This design was run with modified .lib files in place of the original ASAP7 PDK's. Gate delays, capacitances and power were changed (see the excerpt below), so these are not the results of the original ASAP7. The PDK's .lef, .gds and wire RC files are unchanged.

--- src/rtl/serial_adder_ctrl.sv ---
// serial_adder_ctrl: bit-serial addition controller that feeds an external
// 1-bit full adder one operand bit pair per clock, LSB first. The adder's
// carry is registered here and fed back on the next cycle. The serial sum
// bits and the final carry are assembled into a parallel result, and a
// one-cycle done pulse marks when that result is valid.
module serial_adder_ctrl #(
  parameter int WIDTH = 8
) (
  input  logic             clk,
  input  logic             rst_n,
  input  logic             start,
  input  logic [WIDTH-1:0] a,
  input  logic [WIDTH-1:0] b,
  input  logic             c_in,
  output logic             busy,
  output logic             done,
  output logic [WIDTH-1:0] sum,
  output logic             c_out,
  output logic             fa_a,
  output logic             fa_b,
  output logic             fa_cin,
  input  logic             fa_sum,
  input  logic             fa_carry
);

  localparam int CW = $clog2(WIDTH) + 1;
  localparam logic [CW-1:0] LAST_BIT = CW'(WIDTH - 1);

  typedef enum logic [1:0] {
    IDLE  = 2'd0,
    SHIFT = 2'd1,
    DONE  = 2'd2
  } state_e;

  state_e           state_q;
  logic [WIDTH-1:0] a_sr_q;
  logic [WIDTH-1:0] b_sr_q;
  logic [WIDTH-1:0] sum_sr_q;
  logic [WIDTH-1:0] sum_sr_d;
  logic [WIDTH-1:0] sum_q;
  logic             carry_q;
  logic             c_out_q;
  logic             busy_q;
  logic             done_q;
  logic [CW-1:0]    cnt_q;

  // The returning sum bit enters at the MSB, so after WIDTH shifts the
  // first (LSB) result bit has reached bit 0.
  always_comb begin
    sum_sr_d = {fa_sum, sum_sr_q[WIDTH-1:1]};
  end

  // Controller FSM: operand capture, shifting, carry loop and result latch.
  always_ff @(posedge clk or negedge rst_n) begin
    if (!rst_n) begin
      state_q  <= IDLE;
      a_sr_q   <= '0;
      b_sr_q   <= '0;
      sum_sr_q <= '0;
      sum_q    <= '0;
      carry_q  <= 1'b0;
      c_out_q  <= 1'b0;
      busy_q   <= 1'b0;
      done_q   <= 1'b0;
      cnt_q    <= '0;
    end else begin
      // NOTE: non-blocking assignments here, so every register samples
      // pre-edge values and the order of statements below does not matter.
      case (state_q)
        IDLE: begin
          done_q <= 1'b0;
          if (start) begin
            a_sr_q   <= a;
            b_sr_q   <= b;
            carry_q  <= c_in;
            cnt_q    <= '0;
            sum_sr_q <= '0;
            busy_q   <= 1'b1;
            state_q  <= SHIFT;
          end
        end
        SHIFT: begin
          sum_sr_q <= sum_sr_d;
          carry_q  <= fa_carry;
          a_sr_q   <= a_sr_q >> 1;
          b_sr_q   <= b_sr_q >> 1;
          cnt_q    <= cnt_q + 1'b1;
          if (cnt_q == LAST_BIT) begin
            sum_q   <= sum_sr_d;
            c_out_q <= fa_carry;
            busy_q  <= 1'b0;
            done_q  <= 1'b1;
            state_q <= DONE;
          end
        end
        DONE: begin
          // A start seen here is dropped; a launch needs an IDLE cycle.
          done_q  <= 1'b0;
          state_q <= IDLE;
        end
        default: begin
          busy_q  <= 1'b0;
          done_q  <= 1'b0;
          state_q <= IDLE;
        end
      endcase
    end
  end

  // busy_q is high exactly in SHIFT, so it gates the adder drive to zero in
  // IDLE and DONE. These depend only on registers: no loop through the adder.
  assign fa_a   = busy_q & a_sr_q[0];
  assign fa_b   = busy_q & b_sr_q[0];
  assign fa_cin = busy_q & carry_q;

  assign busy  = busy_q;
  assign done  = done_q;
  assign sum   = sum_q;
  assign c_out = c_out_q;

endmodule

--- config.mk ---
export PLATFORM = asap7
export DESIGN_NAME = serial_adder_ctrl
export DESIGN_NICKNAME = d
export VERILOG_FILES = /design/src/rtl/serial_adder_ctrl.sv
export SDC_FILE = /design/constraint.sdc
export NUM_CORES = 1
export LEC_CHECK = 0
export BUFFER_PORTS_ARGS = -buffer_cell BUFx2_ASAP7_75t_R
export CAP_MARGIN = 15
export CORE_ASPECT_RATIO = 0.75
export CORE_MARGIN = 1.5
export CORE_UTILIZATION = 31
export CORNER = TC
export CTS_CLUSTER_DIAMETER = 8
export DETAILED_ROUTE_END_ITERATION = 6
export GPL_ROUTABILITY_DRIVEN = 0
export HOLD_SLACK_MARGIN = 3.0
export PLACE_DENSITY_LB_ADDON = 0.3
export SLEW_MARGIN = 20
export SYNTH_ARGS = -nofsm -noshare
export SYNTH_HDL_FRONTEND = slang
export SYNTH_SLANG_ARGS = --single-unit
export TC_NLDM_LIB_FILES = /design/modified/asap7sc7p5t_AO_RVT_TT_nldm_211120.lib /design/modified/asap7sc7p5t_INVBUF_RVT_TT_nldm_220122.lib /design/modified/asap7sc7p5t_OA_RVT_TT_nldm_211120.lib /design/modified/asap7sc7p5t_SIMPLE_RVT_TT_nldm_211120.lib /design/modified/asap7sc7p5t_SEQ_RVT_TT_nldm_220123.lib
export TNS_END_PERCENT = 30
--- constraint.sdc ---
# times in ps, capacitances in fF
create_clock -name clk -period 460 [get_ports clk]
set_input_delay 69 -clock clk [delete_from_list [all_inputs] [get_ports clk]]
set_output_delay 69 -clock clk [all_outputs]
set_load 1 [all_outputs]
--- asap7_excerpts/config.mk ---
# Some lines of asap7/config.mk
# A value set with ?= is a default, which the design's own settings replace.
export DONT_USE_CELLS          = *x1p*_ASAP7* *xp*_ASAP7*
export DONT_USE_CELLS          += SDF* ICG*
export PLACE_DENSITY ?= 0.60
export MIN_ROUTING_LAYER       ?= M2
export MIN_CLK_ROUTING_LAYER   ?= M4
export MAX_ROUTING_LAYER       ?= M7
--- asap7_excerpts/tech.lef ---
# Some lines of asap7/lef/asap7_tech_1x_201209.lef
LAYER M1
  TYPE ROUTING ;
  DIRECTION VERTICAL ;
  PITCH 0.036 ;
  WIDTH 0.018 ;
END M1
LAYER M2
  TYPE ROUTING ;
  DIRECTION HORIZONTAL ;
  WIDTH 0.018 ;
  PITCH 0.045 0.036 ;
END M2
LAYER M3
  TYPE ROUTING ;
  DIRECTION VERTICAL ;
  PITCH 0.036 ;
  WIDTH 0.018 ;
END M3
LAYER M4
  TYPE ROUTING ;
  DIRECTION HORIZONTAL ;
  PITCH 0.048 ;
  WIDTH 0.024 ;
END M4
LAYER M5
  TYPE ROUTING ;
  DIRECTION VERTICAL ;
  PITCH 0.048 ;
  WIDTH 0.024 ;
END M5
LAYER M6
  TYPE ROUTING ;
  DIRECTION HORIZONTAL ;
  PITCH 0.064 ;
  WIDTH 0.032 ;
END M6
LAYER M7
  TYPE ROUTING ;
  DIRECTION VERTICAL ;
  PITCH 0.064 ;
  WIDTH 0.032 ;
  TYPE ROUTING ;
  DIRECTION VERTICAL ;
END M7
# Some lines of asap7/lef/asap7sc7p5t_28_R_1x_220121a.lef
SITE asap7sc7p5t
  CLASS CORE ;
  SIZE 0.054 BY 0.270 ;
END asap7sc7p5t
--- asap7_excerpts/setRC.tcl ---
# Some lines of asap7/setRC.tcl
# kohm/um and fF/um, for estimates until the routed wires are extracted.
set_layer_rc -layer M2 -resistance 4.62311E-02 -capacitance 1.84542E-01
set_layer_rc -layer M3 -resistance 3.63251E-02 -capacitance 1.53955E-01
set_layer_rc -layer M4 -resistance 2.03083E-02 -capacitance 1.89434E-01
set_layer_rc -layer M5 -resistance 1.93005E-02 -capacitance 1.71593E-01
set_layer_rc -layer M6 -resistance 1.18619E-02 -capacitance 1.76146E-01
set_layer_rc -layer M7 -resistance 1.25311E-02 -capacitance 1.47030E-01
set_wire_rc -signal -resistance 3.23151E-02 -capacitance 1.73323E-01
set_wire_rc -clock -resistance 5.13971E-02 -capacitance 1.44549E-01
--- asap7_excerpts/modified/cells.lib ---
/* modified .lib: these are not the original PDK's values */
/* An excerpt, not the whole library; the values are the modified ones that the flow read. Cells:
   for some kinds of gate, the type with the most instances after synthesis (run 1). It also covers
   part of the worst setup path after layout (run 1). Delay tables are given for some arcs of that
   path, cut to the rows and columns near its slews and loads. Of an arc's conditions, only those
   that set its delay on the path are kept. Further tables are examples, with their first few index
   points only. All files have the units and conditions of the first. Everything else is left out.
   */
/* /design/modified/asap7sc7p5t_AO_RVT_TT_nldm_211120.lib (modified) */
library (asap7sc7p5t_AO_RVT_TT_nldm_211120) {
  delay_model : table_lookup;
  capacitive_load_unit (1,ff);
  leakage_power_unit : "1pW";
  time_unit : "1ps";
  voltage_unit : "1V";
  input_threshold_pct_fall : 50;
  input_threshold_pct_rise : 50;
  nom_voltage : 0.7;
  output_threshold_pct_fall : 50;
  output_threshold_pct_rise : 50;
  slew_lower_threshold_pct_fall : 10;
  slew_lower_threshold_pct_rise : 10;
  slew_upper_threshold_pct_fall : 90;
  slew_upper_threshold_pct_rise : 90;
  lu_table_template (delay_template_7x7_x1) {
    variable_1 : input_net_transition;
    variable_2 : total_output_net_capacitance;
  }
  power_lut_template (power_template_7x7_x1) {
    variable_1 : input_transition_time;
    variable_2 : total_output_net_capacitance;
  }
  cell (AO22x1_ASAP7_75t_R) {
    area : 0.13122;
    pin (Y) {
      direction : output;
      function : "(A1 * A2) + (B1 * B2)";
      max_capacitance : 46.08;
      timing () {
        related_pin : "A2";
        timing_sense : positive_unate;
        timing_type : combinational;
        when : "(A1 * !B1 * !B2)";
        cell_rise (delay_template_7x7_x1) {
          index_1 ("80, 160");
          index_2 ("0.72, 1.44");
          values ( \
            "27.5435, 30.0479", \
            "34.9077, 37.5621" \
          );
        }
      }
    }
    pin (A1) {
      direction : input;
      capacitance : 0.377019;
    }
    pin (A2) {
      direction : input;
      capacitance : 0.412662;
    }
    pin (B1) {
      direction : input;
      capacitance : 0.400901;
    }
    pin (B2) {
      direction : input;
      capacitance : 0.427676;
    }
  }
  cell (AOI21x1_ASAP7_75t_R) {
    area : 0.11664;
    leakage_power () {
      value : 192.978;
    }
    pin (Y) {
      direction : output;
      function : "(!A1 * !B) + (!A2 * !B)";
      max_capacitance : 23.04;
      internal_power () {
        related_pin : "B";
        when : "(!A1 * !A2)";
        rise_power (power_template_7x7_x1) {
          index_1 ("5, 10");
          index_2 ("0.36, 0.72, 1.44");
          values ( \
            "0.322144, 0.327157, 0.333273", \
            "0.314848, 0.321083, 0.326723" \
          );
        }
      }
    }
    pin (A1) {
      direction : input;
      capacitance : 1.12365;
    }
    pin (A2) {
      direction : input;
      capacitance : 0.972922;
    }
    pin (B) {
      direction : input;
      capacitance : 1.14571;
    }
  }
}
/* /design/modified/asap7sc7p5t_INVBUF_RVT_TT_nldm_220122.lib (modified) */
library (asap7sc7p5t_INVBUF_RVT_TT_nldm_211120) {
  lu_table_template (delay_template_7x7_x1) {
    variable_1 : input_net_transition;
    variable_2 : total_output_net_capacitance;
  }
  cell (BUFx2_ASAP7_75t_R) {
    area : 0.0729;
    leakage_power () {
      value : 135.062;
    }
    pin (Y) {
      direction : output;
      function : "A";
      max_capacitance : 92.16;
      timing () {
        related_pin : "A";
        timing_sense : positive_unate;
        timing_type : combinational;
        cell_rise (delay_template_7x7_x1) {
          index_1 ("5, 10, 20");
          index_2 ("1.44, 2.88");
          values ( \
            "9.08372, 10.8622", \
            "10.0372, 11.7783", \
            "11.7701, 13.523" \
          );
        }
      }
    }
    pin (A) {
      direction : input;
      capacitance : 0.603735;
    }
  }
  cell (INVx1_ASAP7_75t_R) {
    area : 0.04374;
    leakage_power () {
      value : 80.8309;
    }
    pin (Y) {
      direction : output;
      function : "!A";
      max_capacitance : 46.08;
    }
    pin (A) {
      direction : input;
      capacitance : 0.582732;
    }
  }
  cell (INVx8_ASAP7_75t_R) {
    area : 0.1458;
    pin (Y) {
      direction : output;
      function : "!A";
      max_capacitance : 368.64;
      timing () {
        related_pin : "A";
        timing_sense : negative_unate;
        timing_type : combinational;
        cell_fall (delay_template_7x7_x1) {
          index_1 ("40, 80, 160");
          index_2 ("5.76, 11.52");
          values ( \
            "10.6402, 14.4864", \
            "13.813, 19.1827", \
            "17.8228, 25.0435" \
          );
        }
      }
    }
    pin (A) {
      direction : input;
      capacitance : 4.33394;
    }
  }
}
/* /design/modified/asap7sc7p5t_OA_RVT_TT_nldm_211120.lib (modified) */
library (asap7sc7p5t_OA_RVT_TT_nldm_211120) {
  lu_table_template (delay_template_7x7_x1) {
    variable_1 : input_net_transition;
    variable_2 : total_output_net_capacitance;
  }
  power_lut_template (power_template_7x7_x1) {
    variable_1 : input_transition_time;
    variable_2 : total_output_net_capacitance;
  }
  cell (OA211x2_ASAP7_75t_R) {
    area : 0.11664;
    leakage_power () {
      value : 179.044;
    }
    pin (Y) {
      direction : output;
      function : "(A1 * B * C) + (A2 * B * C)";
      max_capacitance : 92.16;
      internal_power () {
        related_pin : "C";
        when : "(!A1 * A2 * B)";
        rise_power (power_template_7x7_x1) {
          index_1 ("5, 10, 20");
          index_2 ("1.44, 2.88, 5.76");
          values ( \
            "0.195223, 0.201635, 0.209828", \
            "0.193178, 0.199735, 0.208491", \
            "0.191722, 0.197776, 0.206005" \
          );
        }
      }
    }
    pin (A1) {
      direction : input;
      capacitance : 0.47833;
    }
    pin (A2) {
      direction : input;
      capacitance : 0.50657;
    }
    pin (B) {
      direction : input;
      capacitance : 0.385936;
    }
    pin (C) {
      direction : input;
      capacitance : 0.396365;
    }
  }
  cell (OAI21x1_ASAP7_75t_R) {
    area : 0.11664;
    pin (Y) {
      direction : output;
      function : "(!A1 * !A2) + (!B)";
      max_capacitance : 46.08;
      timing () {
        related_pin : "A1";
        timing_sense : negative_unate;
        timing_type : combinational;
        cell_rise (delay_template_7x7_x1) {
          index_1 ("20, 40");
          index_2 ("5.76, 11.52, 23.04, 46.08");
          values ( \
            "20.5741, 33.697, 59.9918, 112.446", \
            "24.6045, 37.6091, 63.7991, 116.316" \
          );
        }
      }
    }
    pin (A1) {
      direction : input;
      capacitance : 1.09015;
    }
    pin (A2) {
      direction : input;
      capacitance : 0.933447;
    }
    pin (B) {
      direction : input;
      capacitance : 1.22568;
    }
  }
}
/* /design/modified/asap7sc7p5t_SIMPLE_RVT_TT_nldm_211120.lib (modified) */
library (asap7sc7p5t_SIMPLE_RVT_TT_nldm_211120) {
  lu_table_template (delay_template_7x7_x1) {
    variable_1 : input_net_transition;
    variable_2 : total_output_net_capacitance;
  }
  cell (AND3x1_ASAP7_75t_R) {
    area : 0.08748;
    leakage_power () {
      value : 85.646;
    }
    pin (Y) {
      direction : output;
      function : "(A * B * C)";
      max_capacitance : 46.08;
      timing () {
        related_pin : "A";
        timing_sense : positive_unate;
        timing_type : combinational;
        cell_rise (delay_template_7x7_x1) {
          index_1 ("5, 10, 20");
          index_2 ("0.72, 1.44, 2.88");
          values ( \
            "11.3897, 13.3565, 16.7202", \
            "12.0635, 14.0549, 17.38", \
            "13.5539, 15.488, 18.8458" \
          );
        }
      }
    }
    pin (A) {
      direction : input;
      capacitance : 0.572062;
    }
    pin (B) {
      direction : input;
      capacitance : 0.536425;
    }
    pin (C) {
      direction : input;
      capacitance : 0.535721;
    }
  }
  cell (NAND2x1_ASAP7_75t_R) {
    area : 0.08748;
    leakage_power () {
      value : 144.152;
    }
    pin (Y) {
      direction : output;
      function : "(!A) + (!B)";
      max_capacitance : 46.08;
      timing () {
        related_pin : "A";
        timing_sense : negative_unate;
        timing_type : combinational;
        cell_rise (delay_template_7x7_x1) {
          index_1 ("5, 10");
          index_2 ("0.72, 1.44");
          values ( \
            "9.96202, 12.8076", \
            "11.6088, 14.5478" \
          );
        }
      }
    }
    pin (A) {
      direction : input;
      capacitance : 0.881263;
    }
    pin (B) {
      direction : input;
      capacitance : 0.881395;
    }
  }
  cell (NOR2x1_ASAP7_75t_R) {
    area : 0.08748;
    leakage_power () {
      value : 82.0628;
    }
    pin (Y) {
      direction : output;
      function : "(!A * !B)";
      max_capacitance : 46.08;
      timing () {
        related_pin : "A";
        timing_sense : negative_unate;
        timing_type : combinational;
        cell_rise (delay_template_7x7_x1) {
          index_1 ("5, 10, 20");
          index_2 ("0.72, 1.44");
          values ( \
            "5.60268, 7.29635", \
            "6.51035, 8.2174", \
            "7.95149, 9.85099" \
          );
        }
      }
    }
    pin (A) {
      direction : input;
      capacitance : 0.89121;
    }
    pin (B) {
      direction : input;
      capacitance : 0.90529;
    }
  }
  cell (OR3x1_ASAP7_75t_R) {
    area : 0.08748;
    leakage_power () {
      value : 94.835;
    }
    pin (Y) {
      direction : output;
      function : "(A) + (B) + (C)";
      max_capacitance : 46.08;
      timing () {
        related_pin : "A";
        timing_sense : positive_unate;
        timing_type : combinational;
        cell_rise (delay_template_7x7_x1) {
          index_1 ("5, 10, 20");
          index_2 ("0.72, 1.44");
          values ( \
            "6.91844, 8.5098", \
            "7.78981, 9.37815", \
            "9.28481, 10.877" \
          );
        }
      }
    }
    pin (A) {
      direction : input;
      capacitance : 0.668405;
    }
    pin (B) {
      direction : input;
      capacitance : 0.62496;
    }
    pin (C) {
      direction : input;
      capacitance : 0.625283;
    }
  }
  cell (TIEHIx1_ASAP7_75t_R) {
    area : 0.04374;
    leakage_power () {
      value : 1.64845;
    }
    pin (H) {
      direction : output;
      function : "1";
    }
  }
}
/* /design/modified/asap7sc7p5t_SEQ_RVT_TT_nldm_220123.lib (modified) */
library (asap7sc7p5t_SEQ_RVT_TT_nldm_220123) {
  lu_table_template (delay_template_7x7) {
    variable_1 : input_net_transition;
    variable_2 : total_output_net_capacitance;
  }
  power_lut_template (passive_power_template_7x1) {
    variable_1 : input_transition_time;
  }
  cell (DFFASRHQNx1_ASAP7_75t_R) {
    area : 0.37908;
    leakage_power () {
      value : 429.947;
    }
    pin (QN) {
      direction : output;
      function : "IQN";
      max_capacitance : 46.08;
      timing () {
        related_pin : "CLK";
        timing_sense : non_unate;
        timing_type : rising_edge;
        cell_rise (delay_template_7x7) {
          index_1 ("10, 20, 40");
          index_2 ("11.52, 23.04");
          values ( \
            "90.4006, 129.963", \
            "93.3066, 132.735", \
            "98.083, 137.646" \
          );
        }
      }
    }
    pin (CLK) {
      direction : input;
      capacitance : 0.453641;
      internal_power () {
        when : "(!D * !RESETN * !SETN * !QN)";
        rise_power (passive_power_template_7x1) {
          index_1 ("5, 10");
          values ( \
            "0.240313, 0.237697" \
          );
        }
      }
    }
    pin (D) {
      direction : input;
      capacitance : 0.550445;
    }
    pin (RESETN) {
      direction : input;
      capacitance : 0.724994;
    }
    pin (SETN) {
      direction : input;
      capacitance : 1.05786;
    }
    ff (IQN,IQNN) {
      clear : "!SETN";
      clocked_on : "CLK";
      next_state : "!D";
      preset : "!RESETN";
    }
  }
}
Results with the modified .lib:
## Yosys cells after proc, flatten, opt, wreduce, memory -nomap -nowiden

Cells that the tools add are included.

- Mux-type cells: 18
- Eq/ne operators: 5
- Add/subtract/negate cells: 1
- Divide/modulo/power cells: 0
- Bitwise logic cells: 4
- Multipliers: 0
- Shift operators: 0
- Magnitude comparators: 0
- Reduce and logical (&&, ||, !) cells: 6

Operators with widths:

| cell | count |
|---|---|
| $pmux 8 s2 | 3 |
| $mux 8 | 3 |
| $pmux 4 s2 | 1 |
| $reduce_and 2->1 | 3 |
| $mux 1 | 5 |
| $add 4x1->4 const B | 1 |
| $eq 4x3->1 const B | 1 |
| $mux 2 | 2 |
| $mux 4 | 1 |
| $ne 2x2->1 const B | 2 |
| $pmux 2 s2 | 1 |
| $and 1x1->1 | 3 |
| $pmux 1 s3 | 1 |
| $reduce_and 3->1 | 1 |
| $eq 2x1->1 const B | 1 |
| $eq 2x2->1 const B | 1 |
| $logic_not 2->1 | 1 |
| $pmux 1 s2 | 1 |
| $reduce_bool 2->1 | 1 |
| $not 1->1 | 1 |

- Bits in registers: 42
- Memory bits (read-only): 0
- Bits in latches: 0
- Output and inout bits: 14
- RAM bits: 0
- Memories kept: 0
- Input bits: 22

## Depth between registers and ports, before layout

Gate-level depths: netlist (run 1).

- Depth in word-level cells: 3
- Mapped depth: 8
- Gate-level depth less buffers: 6

## Worst setup path after synthesis (run 1)

Ideal clock, no wire load.

- Kind: register to register
- Start: reg state_q[0]
- End: reg sum_q[6] (netlist: sum[6])
- Period minus slack after synthesis: 164.9 ps
- Data arrival time: 149.2 ps
- Library setup time: 15.6 ps
- Stages on the path, launching flop included: 9
- Path slack: 295.1 ps
- Cells stage by stage: DFFASRHQNx1 > BUFx12f > INVx8 > NAND2x2 > OR2x6 > INVx8 > BUFx12f > NAND2x1 > OA21x2

- Longest elaborated chain between the ends: 2

RTL lines:

| item | line | text |
|---|---|---|
| start: declaration | 35 | `state_e state_q;` |
| start signal: assignment | 56 | `state_q <= IDLE;` |
| start signal: assignment | 79 | `state_q <= SHIFT;` |
| start signal: assignment | 93 | `state_q <= DONE;` |
| $eq 2x1->1 | 69 | `case (state_q)` |
| $reduce_and 2->1 (no source line) | n/a |  |
| end signal: assignment | 89 | `sum_q <= sum_sr_d;` |
| end: declaration | 40 | `logic [WIDTH-1:0] sum_q;` |

No other way between the ends.
A chain may end at the register's enable or synchronous reset.

## Final worst setup path (run 1)

- Start: reg state_q[0]
- End: reg b_sr_q[7]

- Longest elaborated chain between the ends: 3

RTL lines:

| item | line | text |
|---|---|---|
| $eq 2x1->1 / $logic_not 2->1 (equally long branches) | 69 |  |
| $reduce_bool 2->1 (no source line) / $ne 2x2->1 (equally long branches) | n/a |  |
| $reduce_and 2->1 (no source line) | n/a |  |
| end signal: assignment | 86 | `b_sr_q <= b_sr_q >> 1;` |
| end: declaration | 37 | `logic [WIDTH-1:0] b_sr_q;` |

Parallel ways exist; a longest one is shown, timed or not.

## The excerpt's cells in the synthesized netlist (run 1)

Cells by type:

| cell | count | area of all instances (µm²) |
|---|---|---|
| DFFASRHQNx1 | 41 | 15.542 |
| INVx1 | 33 | 1.443 |
| OR3x1 | 16 | 1.400 |
| AOI21x1 | 15 | 1.750 |
| OA211x2 | 14 | 1.633 |
| NAND2x1 | 8 | 0.700 |
| BUFx2 | 8 | 0.583 |
| AND3x1 | 5 | 0.437 |
| NOR2x1 | 5 | 0.437 |
| AO22x1 | 4 | 0.525 |
| INVx8 | 2 | 0.292 |
| OAI21x1 | 1 | 0.117 |
| TIEHIx1 | 1 | 0.044 |
| types not in the excerpt (10) | 34 | 4.112 |
| total | 187 | 29.014 |

## Cell delays on the worst setup path of the routed design (run 1)

Extracted parasitics: loads include the wires, and delays are computed at the effective capacitance, not at the whole load.

- Kind: register to register
- Clock arrival at the launching flip-flop: 29.0 ps

Arc by arc:

| cell | pins | edges | wire delay to the input (ps) | input slew (ps) | load (fF) | cell delay (ps) |
|---|---|---|---|---|---|---|
| DFFASRHQNx1 | CLK to QN | rise to rise | 0.0 | 13.4 | 17.89 | 111.2 |
| INVx8 | A to Y | rise to fall | 4.5 | 151.1 | 7.13 | 18.8 |
| OAI21x1 | A1 to Y | fall to rise | 0.3 | 25.5 | 21.88 | 56.1 |
| AO22x1 | A2 to Y | rise to rise | 3.4 | 122.0 | 0.60 | 31.0 |

- Data arrival time: 254.4 ps
- Data required time: 473.6 ps
- Path slack: 219.1 ps

Results with the modified .lib:
==> impl_metrics.env, run 1 <==
export IMPL_status="finished clean"
export IMPL_worstPathCellList="INVx8, OAI21x1, AO22x1"
export IMPL_crit_slowest_cell="DFFASRHQNx1"
export IMPL_start_kind="register"
export IMPL_final_cell_mix="DFFASRHQNx1 (41), TIEHIx1 (41), BUFx2 (35)"
export IMPL_fin_crit_ps=241
export IMPL_fp_row_count=30
export IMPL_peakVddDrop_mv=4.94
export IMPL_cts_sinks=41
export IMPL_synth_warnings=1
export IMPL_path_class="register to register"
export IMPL_ys_seq_area_frac=0.536
export IMPL_max_cap_violations=0
export IMPL_wl_m4_um=40
export IMPL_ys_flop_type="DFFASRHQNx1"
export IMPL_cpPeakStageDelay_ps=111
export IMPL_synth_area_leaders="DFFASRHQNx1 (54%), AOI21x1 (6.0%), OA211x2 (5.6%), INVx1 (5.0%), OR3x1 (4.8%)"
export IMPL_arrival_ps=254
export IMPL_routedLengthm2_um=224
export IMPL_setup_viol_count_final=0
export IMPL_rsz0062_at_grt="false"
export IMPL_synth_cell_types=23
export IMPL_drt_wl_total_um=516
export IMPL_grt_start_max_net_pins=42
export IMPL_wl_m3_um=222
export IMPL_ant_nets=0
export IMPL_grt_total_usage=0.0414
export IMPL_hold_buffers=0
export IMPL_dp_hpwl_um=374
export IMPL_grt_pass1_wl_um=834
export IMPL_area_growth_pct=20.0
export IMPL_final_period_utilization=0.524
export IMPL_clkLatencyLatePin_ps=29
export IMPL_cts_root_buf="BUFx4"
export IMPL_total_power_mw=0.521
export IMPL_path_clk_slew_ps=13
export IMPL_place_ws_ps=225
export IMPL_syn_inst=187
export IMPL_cts_tree="built"
export IMPL_powerDensity_nw_per_um2=15000
export IMPL_hold_violations=0
export IMPL_drc_errors=0
export IMPL_syn_area_per_cell_um2=0.155
export IMPL_start_util=0.322
export IMPL_grt_pass1_vias=1762
export IMPL_design_core_area_um2=90.1
export IMPL_crit_path_end_kind="register"
export IMPL_dr_first_iter_drc_count=67
export IMPL_die_area_um2=161
export IMPL_dpl_cell_count=312
export IMPL_num_vias=1896
export IMPL_drive_gt1_frac=0.292
export IMPL_async_flop_share=1.00
export IMPL_slew_limit_headroom=0.528
export IMPL_cp_max_fo=23
export IMPL_tns_ps=0
export IMPL_drt_pass1_iterations=3
export IMPL_drv_slew=0
export IMPL_diodes=0
export IMPL_grt_overflow=0
export IMPL_ios=36
export IMPL_die_y_um=11.4
export IMPL_drt_wirelength_per_cell_um=1.61
export IMPL_io_buffers=35
export IMPL_htreeDepth=2
export IMPL_fin_skew_ps=1.82
export IMPL_dieWidth_um=14.2
export IMPL_top_layer="M5"
export IMPL_cp_data_required_time_ps=474
export IMPL_setup_ws_ps=219
export IMPL_synthesis_area_um2=29.0
export IMPL_postCtsResizedCells=0
export IMPL_cts_buffer_depth=2
export IMPL_synth_top_area_frac=0.536
export IMPL_tightest_slew_ps=151
export IMPL_cts_setup_buffers=0
export IMPL_nets=281
export IMPL_via_per_inst=5.93
export IMPL_fmax_mhz=4150
export IMPL_hold_class="register to register"
export IMPL_cellLeakagePower_nw=26.9
export IMPL_numCtsBuffers=5
export IMPL_yosysTopAreaCell="DFFASRHQNx1"
export IMPL_stdcell_count=320
export IMPL_synth_seq_cells=41
final cells by class:
| type | instances | area, um2 |
|---|---|---|
| Tie cell | 41 | 1.79 |
| Inverter | 35 | 1.74 |
| Clock inverter | 2 | 0.160 |
| Clock buffer | 6 | 0.685 |
| Tap cell | 60 | 1.75 |
| Multi-Input combinational cell | 100 | 10.6 |
| Sequential cell | 41 | 15.5 |
| Timing Repair Buffer | 35 | 2.55 |
| Fill cell | 461 | 55.3 |
Yosys cell counts (all sizes together), types with 5 or more instances:
cell type / instances
AO21: 6
AOI21: 15
OA21: 10
NOR2: 5
DFFASRHQN: 41
OAI22: 6
BUF: 10
INV: 35
NAND2: 9
AND3: 5
OR3: 16
OA211: 14
per-stage QoR:
step                      hold WS, ps  area (um2)   util
after global placement           46.6        34.0  0.377
after CTS                        46.3        34.8  0.386
after detailed placement         46.7        34.0  0.377
after floorplan                  44.9        30.8      -
after global routing             47.0        34.8  0.386
final                            45.8        34.8  0.386
flip-flops by register name, summed over array words and instances, names as in the netlist:
signal    flops
busy          1
carry_q       1
cnt_q         4
done          1
state_q       2
c_out         1
sum_sr_q      7
sum           8
a_sr_q        8
b_sr_q        8
critical path: cells and delay by family (launching register included):
kind                   cells  cell delay, ps
AOI/OAI and AO/OA          2              87
buffers and inverters      1              19
DFF                        1             111
kinds of logic (layout without fill, tap and decap cells):
group / Yosys count / in the layout / synth area share
compound gates: 59 / 59 / 0.236
buf+inv: 45 / 78 / 0.0980
flops: 41 / 41 / 0.536
other cells: 1 / 41 / 0.00151
simple gates: 41 / 41 / 0.129
final timing paths:
check                                start  cells past startpoint         to  slack [ps]
worst max-delay path            state_q[0]                      3  b_sr_q[7]         219
worst min-delay path             a_sr_q[6]                      1  a_sr_q[6]          46
worst max register to register  state_q[0]                      3  b_sr_q[7]         219
worst min register to register   a_sr_q[6]                      1  a_sr_q[6]          46
max in group asynchronous            rst_n                      1  b_sr_q[2]         386
min in group asynchronous            rst_n                      1     sum[7]          46
per-layer routing:
layer / track usage / vias up
M7: 0 / -
M6: 0 / 0
M5: 0.0193 / 0
M4: 0.0162 / 29
M3: 0.0695 / 89
M2: 0.0996 / 1051
M1: - / 727
power breakdown:
part | internal, mW | switching (mW) | total, mW
registers | 0.157 | 0.0476 | 0.205
logic | 0.141 | 0.110 | 0.251
clock network | 0.0301 | 0.0353 | 0.0654
total | 0.329 | 0.192 | 0.521
(Power assumes the default switching activity.)
==> inputs of run 2 (changes only) <==
==> constraint.sdc (replaced) <==
# times in ps, capacitances in fF
create_clock -name clk -period 240 [get_ports clk]
set_input_delay 36 -clock clk [delete_from_list [all_inputs] [get_ports clk]]
set_output_delay 36 -clock clk [all_outputs]
set_load 1 [all_outputs]
Results with the modified .lib:
==> impl_metrics.env, run 2 (synthesis gave the netlist of run 1 again) <==
export IMPL_diodes=0
export IMPL_n_fill_cell=468
export IMPL_place_area_um2=34.2
export IMPL_drive_gt1_frac=0.300
export IMPL_worstSetupStartpoint="state_q[0]"
export IMPL_r2r_start="state_q[0]"
export IMPL_dieWidth_um=14.2
export IMPL_status="finished clean"
export IMPL_crit_slowest_cell="DFFASRHQNx1"
export IMPL_final_period_utilization=0.795
export IMPL_numCtsBuffers=5
export IMPL_grt_overflow=0
export IMPL_rsz0062_at_grt="false"
export IMPL_slew_limit_headroom=0.663
export IMPL_drt_pass1_iterations=2
export IMPL_max_cap_violations=0
export IMPL_die_y_um=11.4
export IMPL_crit_path_end_kind="register"
export IMPL_drt_wl_total_um=537
export IMPL_postCtsResizedCells=0
export IMPL_drv_slew=0
export IMPL_worstPathCellList="INVx8, NAND2x2, OR2x6, INVx8, NAND2x1, OA21x2"
export IMPL_utilization=0.388
export IMPL_htreeDepth=2
export IMPL_area_growth_pct=20.6
export IMPL_ios=36
export IMPL_cts_root_buf="BUFx4"
export IMPL_hold_buffers=0
export IMPL_fin_skew_ps=1.95
export IMPL_fin_crit_ps=191
export IMPL_cp_common_cell="INVx8"
export IMPL_cellLeakagePower_nw=27.3
export IMPL_cts_tree="built"
export IMPL_cpPeakStageDelay_ps=78
export IMPL_path_class="register to register"
export IMPL_final_cell_mix="DFFASRHQNx1 (41), TIEHIx1 (41), BUFx2 (35)"
export IMPL_die_area_um2=161
export IMPL_nets=284
export IMPL_start_kind="register"
export IMPL_dr_first_iter_drc_count=46
export IMPL_critPathTopFamily="flip-flops"
export IMPL_cts_setup_buffers=0
export IMPL_path_clk_slew_ps=14
export IMPL_tns_ps=0
export IMPL_hold_violations=0
export IMPL_io_buffers=35
export IMPL_powerDensity_nw_per_um2=28600
export IMPL_design_core_area_um2=90.1
export IMPL_tightest_slew_ps=108
export IMPL_total_power_mw=1.00
export IMPL_drc_errors=0
export IMPL_hold_class="primary input to async pin"
export IMPL_cp_num_buf_inv=2
export IMPL_start_util=0.322
export IMPL_fmax_mhz=5240
export IMPL_setup_viol_count_final=0
export IMPL_grt_pass1_vias=1823
export IMPL_drt_wirelength_per_cell_um=1.66
export IMPL_final_cell_area_um2=35.0
export IMPL_grt_total_usage=0.0426
export IMPL_arrival_ps=206
export IMPL_holdWs_ps=13.2
export IMPL_setup_ws_ps=49.2
export IMPL_clkLatencyLatePin_ps=30
export IMPL_ant_nets=0
export IMPL_fp_row_count=30
export IMPL_cts_sinks=41
export IMPL_num_vias=1957
export IMPL_cp_data_required_time_ps=256
export IMPL_peakVddDrop_mv=8.20
export IMPL_grt_start_max_net_pins=42
export IMPL_cp_max_fo=18
export IMPL_cts_buffer_depth=2
export IMPL_stdcell_count=323
export IMPL_grt_pass1_wl_um=869
export IMPL_place_ws_ps=53.6
export IMPL_dp_hpwl_um=381
export IMPL_dpl_cell_count=315
export IMPL_via_per_inst=6.06
## run 2: cell types whose count changed in the layout (fill, tap and decap cells not counted), sizes merged
| cell | change |
|---|---|
| INV | +1 |
| BUF | +2 |
## run 2: area by class of cell
cell class | instances | area [um2] | share of cell area
flip-flops and latches | 41 | 15.5 | 0.444
multi-input cells | 100 | 10.6 | 0.303
repair buffers | 38 | 2.81 | 0.0804
tie cells | 41 | 1.79 | 0.0513
well taps | 60 | 1.75 | 0.0500
inverters | 35 | 1.74 | 0.0496
clock buffers | 5 | 0.510 | 0.0146
clock inverters | 3 | 0.262 | 0.00750
## run 2: per-layer routing
metal | vias to the layer above | wire length [um] | GRT usage
M1 | 733 | - | -
M2 | 1102 | 234 | 0.100
M3 | 93 | 228 | 0.0742
M4 | 29 | 39 | 0.0144
M5 | 0 | 34 | 0.0215
M6 | 0 | 0 | 0
M7 | - | 0 | 0
## run 2: path summary, 6_finish.rpt
path	to	slack [ps]	cells after the start
max reg2reg	sum[0]	49	6
min reg2reg	a_sr_q[6]	46	1
min in group clk	a_sr_q[7]	14	2
max in group asynchronous	b_sr_q[1]	199	1
max	sum[0]	49	6
min	sum[7]	13	1
## run 2: power by group
group / switching [mW] / total (mW) / leakage [nW] / internal (mW)
Sequential: 0.0776 / 0.379 / 10.4 / 0.302
Combinational: 0.227 / 0.502 / 15.8 / 0.275
Clock: 0.0730 / 0.121 / 1.08 / 0.0478
==> inputs of run 3 (changes only) <==
==> constraint.sdc (replaced) <==
# times in ps, capacitances in fF
create_clock -name clk -period 165 [get_ports clk]
set_input_delay 24.75 -clock clk [delete_from_list [all_inputs] [get_ports clk]]
set_output_delay 24.75 -clock clk [all_outputs]
set_load 1 [all_outputs]
Results with the modified .lib:
==> impl_metrics.env, run 3 (synthesis gave the netlist of run 1 again) <==
export IMPL_tightest_slew_ps=108
export IMPL_cp_common_cell="INVx8"
export IMPL_wl_m4_um=44
export IMPL_grt_start_max_net_pins=42
export IMPL_r2r_setup_slack_ps=9
export IMPL_path_class="register to register"
export IMPL_max_cap_violations=0
export IMPL_wl_m3_um=230
export IMPL_cts_sinks=41
export IMPL_postCtsResizedCells=0
export IMPL_r2r_start="state_q[0]"
export IMPL_cp_data_required_time_ps=181
export IMPL_hold_class="primary input to async pin"
export IMPL_worstSetupStartpoint="state_q[0]"
export IMPL_grt_overflow=0
export IMPL_final_cell_mix="DFFASRHQNx1 (41), TIEHIx1 (41), BUFx2 (36)"
export IMPL_drt_wl_total_um=535
export IMPL_numCtsBuffers=5
export IMPL_grt_pass1_vias=1797
export IMPL_fp_row_count=30
export IMPL_setup_viol_count_final=0
export IMPL_die_area_um2=161
export IMPL_start_kind="register"
export IMPL_start_util=0.322
export IMPL_diodes=0
export IMPL_final_period_utilization=0.943
export IMPL_reg2reg_to="sum[2]"
export IMPL_tns_ps=0
export IMPL_via_per_inst=5.89
export IMPL_num_vias=1961
export IMPL_n_fill_cell=460
export IMPL_critPathTopFamily="flip-flops"
export IMPL_utilization=0.399
export IMPL_rsz0062_at_grt="false"
export IMPL_cp_depth=7
export IMPL_fmax_mhz=6430
export IMPL_r2r_cells=7
export IMPL_dr_first_iter_drc_count=106
export IMPL_status="finished clean"
export IMPL_area_growth_pct=24.0
export IMPL_cts_buffer_depth=2
export IMPL_cts_root_buf="BUFx4"
export IMPL_powerDensity_nw_per_um2=41900
export IMPL_multi_input_area_um2=10.6
export IMPL_ant_nets=0
export IMPL_clkLatencyLatePin_ps=31
export IMPL_nets=294
export IMPL_ios=36
export IMPL_grt_total_usage=0.0422
export IMPL_die_y_um=11.4
export IMPL_drt_pass1_iterations=4
export IMPL_drive_gt1_frac=0.326
export IMPL_setup_ws_ps=9.46
export IMPL_crit_path_end_kind="register"
export IMPL_critPathCapture="sum[2]"
export IMPL_place_ws_ps=15.4
export IMPL_design_core_area_um2=90.1
export IMPL_htreeDepth=2
export IMPL_worstPathCellList="BUFx6f, INVx8, NAND2x2, OR2x6, INVx8, NAND2x1, OA21x2"
export IMPL_fin_skew_ps=2.60
export IMPL_grt_pass1_wl_um=855
export IMPL_dieWidth_um=14.2
export IMPL_slew_limit_headroom=0.661
export IMPL_arrival_ps=171
export IMPL_fin_crit_ps=156
export IMPL_path_clk_slew_ps=16
export IMPL_hold_violations=0
export IMPL_dp_hpwl_um=397
export IMPL_cpPeakStageDelay_ps=56
export IMPL_io_buffers=35
export IMPL_drv_slew=0
export IMPL_routedLengthm2_um=230
export IMPL_cellLeakagePower_nw=29.0
export IMPL_hold_buffers=1
export IMPL_cp_max_fo=18
export IMPL_crit_slowest_cell="DFFASRHQNx1"
export IMPL_cp_num_buf_inv=3
export IMPL_cts_setup_buffers=0
export IMPL_drt_wirelength_per_cell_um=1.61
export IMPL_drc_errors=0
export IMPL_peakVddDrop_mv=12.8
export IMPL_cts_tree="built"
export IMPL_ff_latch_area_um2=15.5
==> run 3: layout make-up <==
| type | instances | area share |
|---|---|---|
| timing repair buffer | 48 | 0.105 |
| tie | 41 | 0.0499 |
| multi-input combinational | 100 | 0.294 |
| tap | 60 | 0.0486 |
| clock inverter | 3 | 0.00730 |
| sequential | 41 | 0.432 |
| clock buffer | 5 | 0.0142 |
| inverter | 35 | 0.0482 |
==> run 3: metal layers <==
layer  share of wire  track usage
M2              0.43        0.102
M3              0.43       0.0715
M4             0.082       0.0147
M5             0.054       0.0207
M6                 0            0
M7                 0            0
==> run 3: worst min-delay path by stage <==
stage                     startpoint   endpoint  slack, ps  cells after the start
after detailed placement        b[7]  b_sr_q[7]         37                      2
after global routing            a[7]  a_sr_q[7]          3                      2
final                          rst_n       done          2                      1
after floorplan                rst_n  a_sr_q[0]          7                      0
after CTS                       a[7]  a_sr_q[7]          4                      2
after global placement          b[7]  b_sr_q[7]         36                      2
==> run 3: report_power, final <==
| part | total [mW] | switching [mW] | internal [mW] |
|---|---|---|---|
| logic | 0.796 | 0.357 | 0.439 |
| clock network | 0.176 | 0.107 | 0.0695 |
| registers | 0.534 | 0.0958 | 0.438 |
==> run 3: per-stage QoR <==
step | instance area [um2] | hold WS, ps | power, mW | std cells
global route | 36.0 | 3.13 | 1.57 | 333
finish | 36.0 | 2.16 | 1.51 | 333
global placement | 35.1 | 36.3 | 1.34 | 324
floorplan | 30.8 | 6.55 | 1.19 | 227
detailed placement | 35.1 | 36.5 | 1.34 | 324
CTS | 36.0 | 3.66 | 1.52 | 333
==> run 3: worst register-to-register path, stage delays in order, from the launching register on <==
cell	delay [ps]
DFFASRHQNx1	56
BUFx6f	15
INVx8	11
NAND2x2	11
OR2x6	13
INVx8	8
NAND2x1	14
OA21x2	14
